--- src/rtl/pll_reset_supervisor.sv ---
// PLL reset sequencer: pulses the PLL reset, waits for a stable synchronized lock, then releases system reset.
// Latency: lock_i passes 2 sync flops and outputs are registered; there is no backpressure, retries continue indefinitely.
module pll_reset_supervisor #(
  parameter int unsigned PLL_RST_CYCLES = 16,
  parameter int unsigned LOCK_WAIT      = 1024,
  parameter int unsigned TIMEOUT        = 65535
) (
  input  logic       clock,
  input  logic       areset_n,
  input  logic       lock_i,
  input  logic       clear_i,
  output logic       pll_reset_o,
  output logic       sys_rst_no,
  output logic       locked_o,
  output logic       lost_o,
  output logic [3:0] retries_o
);

  typedef enum logic [1:0] {
    ST_RST,
    ST_WAIT,
    ST_STABLE,
    ST_RUN
  } state_t;

  localparam logic [15:0] RST_LAST  = 16'(PLL_RST_CYCLES - 1);
  localparam logic [15:0] LOCK_LAST = 16'(LOCK_WAIT - 1);
  localparam logic [15:0] TO_LAST   = 16'(TIMEOUT - 1);

  state_t      state_q, state_d;
  logic [15:0] cnt_q, cnt_d;
  logic [1:0]  sync_q;
  logic        lock_s;
  logic        retry_ev, lost_ev;
  logic [3:0]  retries_q, retries_d;
  logic        lost_q, lost_d;
  logic        pll_reset_q, sys_rst_n_q, locked_q;

  always_ff @(posedge clock or negedge areset_n) begin
    if (!areset_n) begin
      sync_q <= 2'b00;
    end else begin
      sync_q <= {sync_q[0], lock_i};
    end
  end

  assign lock_s = sync_q[1];

  always_comb begin
    state_d  = state_q;
    cnt_d    = cnt_q + 16'd1;
    retry_ev = 1'b0;
    lost_ev  = 1'b0;
    case (state_q)
      ST_RST: begin
        if (cnt_q == RST_LAST) state_d = ST_WAIT;
      end
      ST_WAIT: begin
        if (lock_s) begin
          state_d = ST_STABLE;
        end else if (cnt_q == TO_LAST) begin
          state_d  = ST_RST;
          retry_ev = 1'b1;
        end
      end
      ST_STABLE: begin
        if (!lock_s) begin
          state_d = ST_WAIT;
        end else if (cnt_q == LOCK_LAST) begin
          state_d = ST_RUN;
        end
      end
      ST_RUN: begin
        // RUN has no terminal count, so the counter holds instead of wrapping.
        cnt_d = cnt_q;
        if (!lock_s) begin
          state_d = ST_RST;
          lost_ev = 1'b1;
        end
      end
      default: state_d = ST_RST;
    endcase
    if (state_d != state_q) cnt_d = 16'd0;

    retries_d = retries_q;
    lost_d    = lost_q;
    if (clear_i) begin
      retries_d = 4'd0;
      lost_d    = 1'b0;
    end else begin
      if (retry_ev && (retries_q != 4'hF)) retries_d = retries_q + 4'd1;
      if (lost_ev) lost_d = 1'b1;
    end
  end

  always_ff @(posedge clock or negedge areset_n) begin
    if (!areset_n) begin
      state_q     <= ST_RST;
      cnt_q       <= 16'd0;
      retries_q   <= 4'd0;
      lost_q      <= 1'b0;
      pll_reset_q <= 1'b1;
      sys_rst_n_q <= 1'b0;
      locked_q    <= 1'b0;
    end else begin
      state_q     <= state_d;
      cnt_q       <= cnt_d;
      retries_q   <= retries_d;
      lost_q      <= lost_d;
      // Decoding from state_d lets outputs move on the same edge as the state.
      pll_reset_q <= (state_d == ST_RST);
      sys_rst_n_q <= (state_d == ST_RUN);
      locked_q    <= (state_d == ST_RUN);
    end
  end

  assign pll_reset_o = pll_reset_q;
  assign sys_rst_no  = sys_rst_n_q;
  assign locked_o    = locked_q;
  assign lost_o      = lost_q;
  assign retries_o   = retries_q;

endmodule

--- config.mk ---
export PLATFORM = asap7
export DESIGN_NAME = pll_reset_supervisor
export DESIGN_NICKNAME = d
export VERILOG_FILES = /design/src/rtl/pll_reset_supervisor.sv
export SDC_FILE = /design/constraint.sdc
export NUM_CORES = 1
export LEC_CHECK = 0
export BUFFER_PORTS_ARGS = -buffer_cell BUFx3_ASAP7_75t_R
export CAP_MARGIN = 0
export CORE_MARGIN = 3
export CORE_UTILIZATION = 40
export CORNER = TC
export CTS_CLUSTER_DIAMETER = 10
export DETAILED_ROUTE_END_ITERATION = 7
export PLACE_DENSITY_LB_ADDON = 0.2
export SLEW_MARGIN = 20
export SYNTH_ARGS = -nofsm -noshare
export SYNTH_HDL_FRONTEND = slang
export SYNTH_SLANG_ARGS = --single-unit
--- constraint.sdc ---
# times in ps, capacitances in fF
create_clock -name clock -period 330 [get_ports clock]
set_clock_uncertainty 10 [all_clocks]
set_input_delay 49.5 -clock clock [delete_from_list [all_inputs] [get_ports clock]]
set_output_delay 49.5 -clock clock [all_outputs]
set_load 0.5 [all_outputs]
==> flow_summary.toml, run 1 <==
[power]
leakage_nw = 18.05
power.density_cell_area_nw_per_um2 = 8696
power.net_switching_mw = 0.08387
total_power_mw = 0.2206
combinational_power_share = 0.365
sequentialPowerShare = 0.402
share_clk_of_total_power = 0.233
power_switching_share = 0.3802
worst_ir_drop_vdd_v = 0.001713
internal_power_mw = 0.1367

[sta]
period_minus_slack_ps = 315.0
setup-violations-final = 0
timing.max_slew.rel_slack = 0.7393
maxClockFrequency_ghz = 3.175
slew_viol_final = 0
setup_repair_after_global_routing_missed_its_margin = "false"
tns_ps = 0
worst_slew_pin_slew_ps = 83.43
timing.final.crit_share = 0.9544
finalHoldViolCount = 0

[drt]
drt-vias-per-instance = 5.810
drt_iter0_markers = 43
detail-route-antenna-nets = 0
wl_per_cell_microns = 1.553
drt_drc_violations_left = 0
dr_total_vias = 1377
detail_route.wirelength_microns = 368
drt-pass1-iter-count = 2

[floorplan]
placeableCoreArea_sq_um = 48.11
rows = 25
chipHeight_microns = 13.17
die-width_microns = 13.17
io_pins = 12
die_area_sq_um = 173.5
starting_utilization_of_the_core_area = 0.4276

[logic_synthesis]
synth_top_area_frac = 0.4975
yosysUniqueCellTypes = 26
sequential_fraction_of_the_synthesis_area = 0.4975
yosys_register_bits = 27
syn_area_sq_um = 20.57
synth.area.top_cells = "DFFASRHQNx1_ASAP7_75t_R, AND3x1_ASAP7_75t_R, NAND2x1_ASAP7_75t_R"
synth_ff_type = "DFFASRHQNx1_ASAP7_75t_R"
synth_warnings = 1
netlist_top_cells_count = "DFFASRHQNx1_ASAP7_75t_R, AND3x1_ASAP7_75t_R, INVx1_ASAP7_75t_R"
synth_area_leader_cell = "DFFASRHQNx1_ASAP7_75t_R"
synthesis.instances = 136
synth_most_common_cell = "DFFASRHQNx1_ASAP7_75t_R"
asyncSetResetFlopFracSynth = 1.000
avgSynthCellArea_sq_um = 0.1513

[place]
detailed_place_hpwl_microns = 285.6
dpl_cell_area_sq_um = 24.73
routabilityCongestion = 0.5446
portBuffers = 11

[cts]
cts_tree = "built"
clock_sinks = 27
clock_tree.root_cell = "BUFx2_ASAP7_75t_R"
postCtsSetupRepairBufs = 0
clk_latency_ps = 52
cts_htree_levels = 1
max-clock-path-buffers = 2
path_clk_slew_ps = 45
cts_inserted_buffers = 3

[final_layout]
insertedDiodeCount = 0
drive_above_1_share = 0.2674
n_fill_cell = 253
postLayoutCellArea_sq_um = 25.37
final_net_count = 192
area_growth_pct = 23.32
utilization = 0.5273

[global_routing]
grt.overflow.total = 0
first_global_vias = 1321
pin_count_of_the_biggest_net_entering_global_routing = 28
grt_pass1_wl_microns = 612
grt_use_total = 0.02600

[critical_path]
r2r-end = "cnt_q[15]"
worst_path_max_delay_cell = "DFFASRHQNx1_ASAP7_75t_R"
largest_stage_delay_on_the_critical_path_ps = 89
critical_path_buf_inv_count = 0
path_delay_family = "simple AND/OR/NAND/NOR gates"
arrival_ps = 347
timing.critical_path.fanout_max = 5
rr_worst_depth = 5
critical_path.startpoint_type = "flop"
critical-path-top-cell-by-count = "OR4x1_ASAP7_75t_R"
number_of_cells_on_the_critical_path = 5
critical_path_class = "reg -> reg"
endpoint_kind = "flop"
crit_path_cell_trace = "OR4x1 > OR4x1 > OR4x1 > XOR2x2 > AND2x2"
r2r_start = "cnt_q[1]"
worst-r2r-setup-slack_ps = 15
required_ps = 362

[run]
max-cap-violations = 0

[run_status]
result_of_the_run = "finished, final reports clean"

[min_path]
hold_path.class = "in -> async"
## metrics by stage
step                      setup slack, ps  hold slack [ps]  instances
after floorplan                     28.45            12.83        162
after CTS                           15.84            2.746        237
after global placement              25.27            37.61        230
final                               15.05            2.419        237
after global routing                8.277            1.538        237
after detailed placement            20.10            38.22        230
## per-layer routing
layer,part of all wire,vias to the layer above,track usage,routed length (microns)
M7,0,-,0,0
M6,0,0,0,0
M5,0.011,0,0.006171,4
M4,0.035,9,0.006969,13
M3,0.51,43,0.05306,187
M2,0.44,785,0.05851,162
M1,-,540,-,-
## worst register-to-register path, stage by stage, from the launching register on
cell and delay, ps:
DFFASRHQNx1_ASAP7_75t_R 89, OR4x1_ASAP7_75t_R 53, OR4x1_ASAP7_75t_R 50, OR4x1_ASAP7_75t_R 48, XOR2x2_ASAP7_75t_R 37, AND2x2_ASAP7_75t_R 19
## cell families after synthesis
logic type / count (synthesis) / synth area share
AO/OA/AOI/OAI: 13 / 0.07300
flip-flops: 27 / 0.4975
XOR/XNOR: 6 / 0.04678
other: 1 / 0.002126
AND/OR/NAND/NOR: 72 / 0.3352
buffers and inverters: 17 / 0.04536
## how the worst max path moves through the flow
| stage | start | to | slack (ps) |
|---|---|---|---|
| after floorplan | cnt_q[5] | cnt_q[15] | 28 |
| after global placement | cnt_q[1] | cnt_q[15] | 25 |
| after detailed placement | cnt_q[1] | cnt_q[15] | 20 |
| after CTS | cnt_q[1] | cnt_q[15] | 16 |
| after global routing | cnt_q[7] | cnt_q[15] | 8 |
| final | cnt_q[1] | cnt_q[15] | 15 |
## repair_timing
item	CTS	global route
endpoints found under the hold margin	28	0
gates resized for setup	0	0
hold buffers	3	0
## power groups by stage
stage / Clock (mW) / Combinational [mW] / Sequential [mW]
floorplan: 0 / 0.0654 / 0.0917
global placement: 0 / 0.0799 / 0.0911
detailed placement: 0 / 0.0802 / 0.0912
CTS: 0.0522 / 0.0811 / 0.0887
global route: 0.0555 / 0.0859 / 0.0895
finish: 0.0513 / 0.0805 / 0.0887
## cell type report
class	count	area, sq um	area share
clock buffer	4	0.4228	0.01667
timing repair buffer	25	2.143	0.08448
tap	50	1.458	0.05747
tie	27	1.181	0.04655
multi-input combinational	91	9.360	0.3690
sequential	27	10.24	0.4034
inverter	13	0.5686	0.02241
## state kept, by name, summed over array words and instances (netlist names)
name / cells
pll_reset_o: 1
cnt_q: 16
lost_o: 1
state_q: 2
sync_q: 2
locked_o: 1
retries_o: 4
## cell usage in the layout (no fill, tap or decap)
master                    n
OA21x2_ASAP7_75t_R        1
XNOR2x2_ASAP7_75t_R       2
AOI211x1_ASAP7_75t_R      2
AND5x2_ASAP7_75t_R        1
INVx1_ASAP7_75t_R        13
BUFx10_ASAP7_75t_R        1
NAND2x1_ASAP7_75t_R      12
OR4x1_ASAP7_75t_R         6
XOR2x2_ASAP7_75t_R        4
BUFx3_ASAP7_75t_R        22
AND2x2_ASAP7_75t_R        7
OAI21x1_ASAP7_75t_R       3
NOR2x1_ASAP7_75t_R        7
DFFASRHQNx1_ASAP7_75t_R  27
AO32x1_ASAP7_75t_R        1
OR3x1_ASAP7_75t_R         8
OR2x2_ASAP7_75t_R         5
OR5x1_ASAP7_75t_R         1
BUFx2_ASAP7_75t_R         6
AND5x1_ASAP7_75t_R        1
AND3x1_ASAP7_75t_R       16
OR4x2_ASAP7_75t_R         1
AND4x1_ASAP7_75t_R        5
AO21x1_ASAP7_75t_R        4
TIEHIx1_ASAP7_75t_R      27
AOI21x1_ASAP7_75t_R       2
NOR3x1_ASAP7_75t_R        2
No activity file was read; power rests on OpenSTA's default activity.
==> run 2: changes to the inputs <==
--- a/config.mk
+++ b/config.mk
@@ -7,6 +7,8 @@
 export LEC_CHECK = 0
 export BUFFER_PORTS_ARGS = -buffer_cell BUFx3_ASAP7_75t_R
 export CAP_MARGIN = 0
+export CELL_PAD_IN_SITES_DETAIL_PLACEMENT = 1
+export CELL_PAD_IN_SITES_GLOBAL_PLACEMENT = 1
 export CORE_MARGIN = 3
 export CORE_UTILIZATION = 40
 export CORNER = TC
==> flow_summary.toml, run 2 (synthesis results as in run 1) <==
[critical_path]
critical_path_buf_inv_count = 0
critical-path-top-cell-by-count = "OR4x1_ASAP7_75t_R"
endpoint_kind = "flop"
path_delay_family = "simple AND/OR/NAND/NOR gates"
worst_path_max_delay_cell = "DFFASRHQNx1_ASAP7_75t_R"
crit_path_cell_trace = "OR4x1 > OR4x1 > OR4x1 > XOR2x2 > AND2x2"
critical_path.startpoint_type = "flop"
required_ps = 359
critical_path_class = "reg -> reg"
timing.critical_path.fanout_max = 6
largest_stage_delay_on_the_critical_path_ps = 90
arrival_ps = 340

[floorplan]
die_area_sq_um = 173.5
io_pins = 12
chipHeight_microns = 13.17
placeableCoreArea_sq_um = 48.11
starting_utilization_of_the_core_area = 0.4276
die-width_microns = 13.17
rows = 25

[cts]
cts.hold.buffers_added = 3
clock_tree.root_cell = "BUFx2_ASAP7_75t_R"
postCtsSetupRepairBufs = 0
cts_tree = "built"
cts_htree_levels = 1
cts_inserted_buffers = 3
max-clock-path-buffers = 2
resized_after_cts = 0
clock_sinks = 27
path_clk_slew_ps = 48
clk_latency_ps = 53

[final_layout]
top_register = "cnt_q"
area_growth_pct = 22.04
n_fill_cell = 326
insertedDiodeCount = 0
commonest_cells_after_routing_fill_and_taps_aside = "DFFASRHQNx1_ASAP7_75t_R, TIEHIx1_ASAP7_75t_R, BUFx3_ASAP7_75t_R, AND3x1_ASAP7_75t_R, INVx1_ASAP7_75t_R"
utilization = 0.5218
final_net_count = 189
drive_above_1_share = 0.2554
number_of_flip_flops_in_the_largest_register = 16
post_layout_nonfiller_instances = 234

[drt]
drt-pass1-iter-count = 2
route.m3.wl_microns = 202
detail_route.wirelength_microns = 393
drt_iter0_markers = 40
drt_drc_violations_left = 0
dr_total_vias = 1384
detail-route-antenna-nets = 0
dr_wl_m4_microns = 18
drt-vias-per-instance = 5.915
drt-m2-wl_microns = 165
wl_per_cell_microns = 1.679

[power]
worst_ir_drop_vdd_v = 0.002214
leakage_nw = 17.60
power.density_cell_area_nw_per_um2 = 8681
total_power_mw = 0.2179

[min_path]
hold_path.class = "in -> async"

[sta]
maxClockFrequency_ghz = 3.212
setup_repair_after_global_routing_missed_its_margin = "false"
finalHoldViolCount = 0
slew_viol_final = 0
setup_ws_post_layout_ps = 18.67
period_minus_slack_ps = 311.3
tns_ps = 0
timing.final.crit_share = 0.9434
timing.max_slew.rel_slack = 0.7356
worst_slew_pin_slew_ps = 84.61
setup-violations-final = 0

[global_routing]
grt_pass1_wl_microns = 649
grt.overflow.total = 0
first_global_vias = 1332
grt_use_total = 0.02786
pin_count_of_the_biggest_net_entering_global_routing = 28

[place]
routabilityCongestion = 0.5148
portBuffers = 11
place_ws_ps = 22.02
detailed_place_hpwl_microns = 309.5
placedCellCount = 227

[run_status]
result_of_the_run = "finished, final reports clean"

[run]
max-cap-violations = 0
-- run 2: worst register-to-register path: stages (launching register included) --
cell and delay [ps]:
DFFASRHQNx1_ASAP7_75t_R 90, OR4x1_ASAP7_75t_R 55, OR4x1_ASAP7_75t_R 41, OR4x1_ASAP7_75t_R 45, XOR2x2_ASAP7_75t_R 37, AND2x2_ASAP7_75t_R 19
-- run 2: cell type report --
class	instances	area [sq um]	area share
clock buffers	4	0.4228	0.01684
tie cells	27	1.181	0.04704
flip-flops and latches	27	10.24	0.4077
multi-input cells	91	9.360	0.3728
repair buffers	22	1.881	0.07491
inverters	13	0.5686	0.02265
well taps	50	1.458	0.05807
-- run 2: through the flow --
step                instance area (sq um)  hold WS [ps]
finish                              25.11         1.145
global route                        25.11        0.9409
floorplan                           21.71         12.83
detailed placement                  24.47         37.92
global placement                    24.47         37.75
CTS                                 25.11         2.054
-- run 2: per-layer routing --
metal,vias to the layer above,track usage,part of all wire
M1,534,-,-
M2,794,0.06069,0.42
M3,46,0.05850,0.51
M4,10,0.006969,0.046
M5,0,0.007314,0.020
M6,0,0,0
M7,-,0,0
-- run 2: worst paths after layout --
kind                       startpoint      endpoint  slack, ps  cells after the start
max in group asynchronous    areset_n   pll_reset_o        261                      2
setup / recovery             cnt_q[0]     cnt_q[15]         19                      5
hold / removal               areset_n  retries_o[2]          1                      2
hold reg to reg             sync_q[0]     sync_q[1]         35                      1
min in group clock            clear_i  retries_o[2]          8                      3
setup reg to reg             cnt_q[0]     cnt_q[15]         19                      5
-- run 2: power breakdown --
group	switching (mW)	internal, mW
logic	0.0410	0.0331
clock network	0.0299	0.0222
registers	0.0137	0.0781
==> run 3: changes to the inputs <==
--- a/config.mk
+++ b/config.mk
@@ -15,6 +15,7 @@
 export CTS_CLUSTER_DIAMETER = 10
 export DETAILED_ROUTE_END_ITERATION = 7
 export PLACE_DENSITY_LB_ADDON = 0.2
+export RECOVER_POWER = 50
 export SLEW_MARGIN = 20
 export SYNTH_ARGS = -nofsm -noshare
 export SYNTH_HDL_FRONTEND = slang
==> flow_summary.toml, run 3 (synthesis results as in run 1) <==
[run_status]
result_of_the_run = "finished, final reports clean"

[critical_path]
critical_path.startpoint_type = "flop"
critical_path_class = "reg -> reg"
worst_path_max_delay_cell = "DFFASRHQNx1_ASAP7_75t_R"
critical_path_buf_inv_count = 0
path_delay_family = "simple AND/OR/NAND/NOR gates"
timing.critical_path.fanout_max = 6
critical-path-top-cell-by-count = "OR4x1_ASAP7_75t_R"
crit_path_cell_trace = "OR4x1 > OR4x1 > OR4x1 > XOR2x2 > AND2x2"
arrival_ps = 340
required_ps = 359
largest_stage_delay_on_the_critical_path_ps = 90
endpoint_kind = "flop"

[sta]
period_minus_slack_ps = 311.3
tns_ps = 0
timing.max_slew.rel_slack = 0.6217
maxClockFrequency_ghz = 3.212
worst_slew_pin_slew_ps = 121.1
timing.final.crit_share = 0.9434
finalHoldViolCount = 0
hold-worst-slack_ps = 8.144
setup-violations-final = 0
setup_repair_after_global_routing_missed_its_margin = "false"
slew_viol_final = 0

[min_path]
hold_path.class = "in -> reg"

[place]
dpl_cell_area_sq_um = 24.47
routabilityCongestion = 0.5148
detailed_place_hpwl_microns = 309.5
placedCellCount = 227
portBuffers = 11

[global_routing]
pin_count_of_the_biggest_net_entering_global_routing = 28
grt_use_total = 0.02786
first_global_vias = 1332
grt_pass1_wl_microns = 649
grt.overflow.total = 0

[floorplan]
starting_utilization_of_the_core_area = 0.4276
die_area_sq_um = 173.5
io_pins = 12
chipHeight_microns = 13.17
placeableCoreArea_sq_um = 48.11
rows = 25
die-width_microns = 13.17

[final_layout]
final_net_count = 189
seq_area_sq_um = 10.24
insertedDiodeCount = 0
area_growth_pct = 21.83
post_layout_nonfiller_instances = 234
n_fill_cell = 327
postLayoutCellArea_sq_um = 25.06
drive_above_1_share = 0.2554
commonest_cells_after_routing_fill_and_taps_aside = "DFFASRHQNx1_ASAP7_75t_R, TIEHIx1_ASAP7_75t_R, AND3x1_ASAP7_75t_R, BUFx3_ASAP7_75t_R, INVx1_ASAP7_75t_R"
utilization = 0.5209
multiInputGateArea_sq_um = 9.360
number_of_flip_flops_in_the_largest_register = 16
top_register = "cnt_q"

[drt]
drt_iter0_markers = 40
detail-route-antenna-nets = 0
wl_per_cell_microns = 1.679
drt-vias-per-instance = 5.897
drt_drc_violations_left = 0
detail_route.wirelength_microns = 393
dr_total_vias = 1380
drt-pass1-iter-count = 2

[power]
power.density_cell_area_nw_per_um2 = 8657
leakage_nw = 17.50
worst_ir_drop_vdd_v = 0.002178

[cts]
clk_latency_ps = 53
clock_tree.root_cell = "BUFx2_ASAP7_75t_R"
resized_after_cts = 0
cts_tree = "built"
cts_htree_levels = 1
cts.hold.buffers_added = 3
cts_inserted_buffers = 3
postCtsSetupRepairBufs = 0
clock_sinks = 27
max-clock-path-buffers = 2
path_clk_slew_ps = 48

[run]
max-cap-violations = 0
[run 3: cell types whose count changed in the layout (fill, tap and decap cells not counted)]
| cell | previous run | this run |
|---|---|---|
| BUFx3_ASAP7_75t_R | 19 | 16 |
| BUFx2_ASAP7_75t_R | 6 | 9 |
[run 3: worst paths after layout]
kind,slack [ps],to,cells past startpoint,from
max in group asynchronous,239,pll_reset_o,2,areset_n
worst min register to register,35,sync_q[1],1,sync_q[0]
worst max-delay path,19,cnt_q[15],5,cnt_q[0]
worst min-delay path,8,retries_o[2],3,clear_i
min in group asynchronous,13,retries_o[2],2,areset_n
worst max register to register,19,cnt_q[15],5,cnt_q[0]
[run 3: metrics by stage]
step	power, mW	worst slack [ps]
2_1_floorplan	0.1571	28.45
3_3_place_gp	0.1666	26.73
3_5_place_dp	0.1687	22.02
4_1_cts	0.2200	17.67
5_1_grt	0.2272	9.756
6_report	0.2170	18.67
[run 3: final cells by class]
cell class                      count  area share
Sequential cell                    27      0.4084
Timing Repair Buffer               22     0.07330
Multi-Input combinational cell     91      0.3735
Clock buffer                        4     0.01687
Inverter                           13     0.02269
Tap cell                           50     0.05817
Tie cell                           27     0.04712
[run 3: worst register-to-register path, stage by stage (launching register included)]
cell and delay (ps):
DFFASRHQNx1_ASAP7_75t_R 90, OR4x1_ASAP7_75t_R 55, OR4x1_ASAP7_75t_R 41, OR4x1_ASAP7_75t_R 45, XOR2x2_ASAP7_75t_R 37, AND2x2_ASAP7_75t_R 19
[run 3: power by group]
| part | switching [mW] | internal [mW] |
|---|---|---|
| sequential | 0.0136 | 0.0781 |
| combinational | 0.0409 | 0.0323 |
| clock | 0.0299 | 0.0222 |
[run 3: routing by layer]
| metal | global-route usage | wire length, microns | part of all wire | up-vias |
|---|---|---|---|---|
| M7 | 0 | 0 | 0 | - |
| M6 | 0 | 0 | 0 | 0 |
| M5 | 0.007314 | 8 | 0.020 | 0 |
| M4 | 0.006969 | 18 | 0.046 | 10 |
| M3 | 0.05850 | 202 | 0.51 | 46 |
| M2 | 0.06069 | 164 | 0.42 | 790 |
| M1 | - | - | - | 534 |
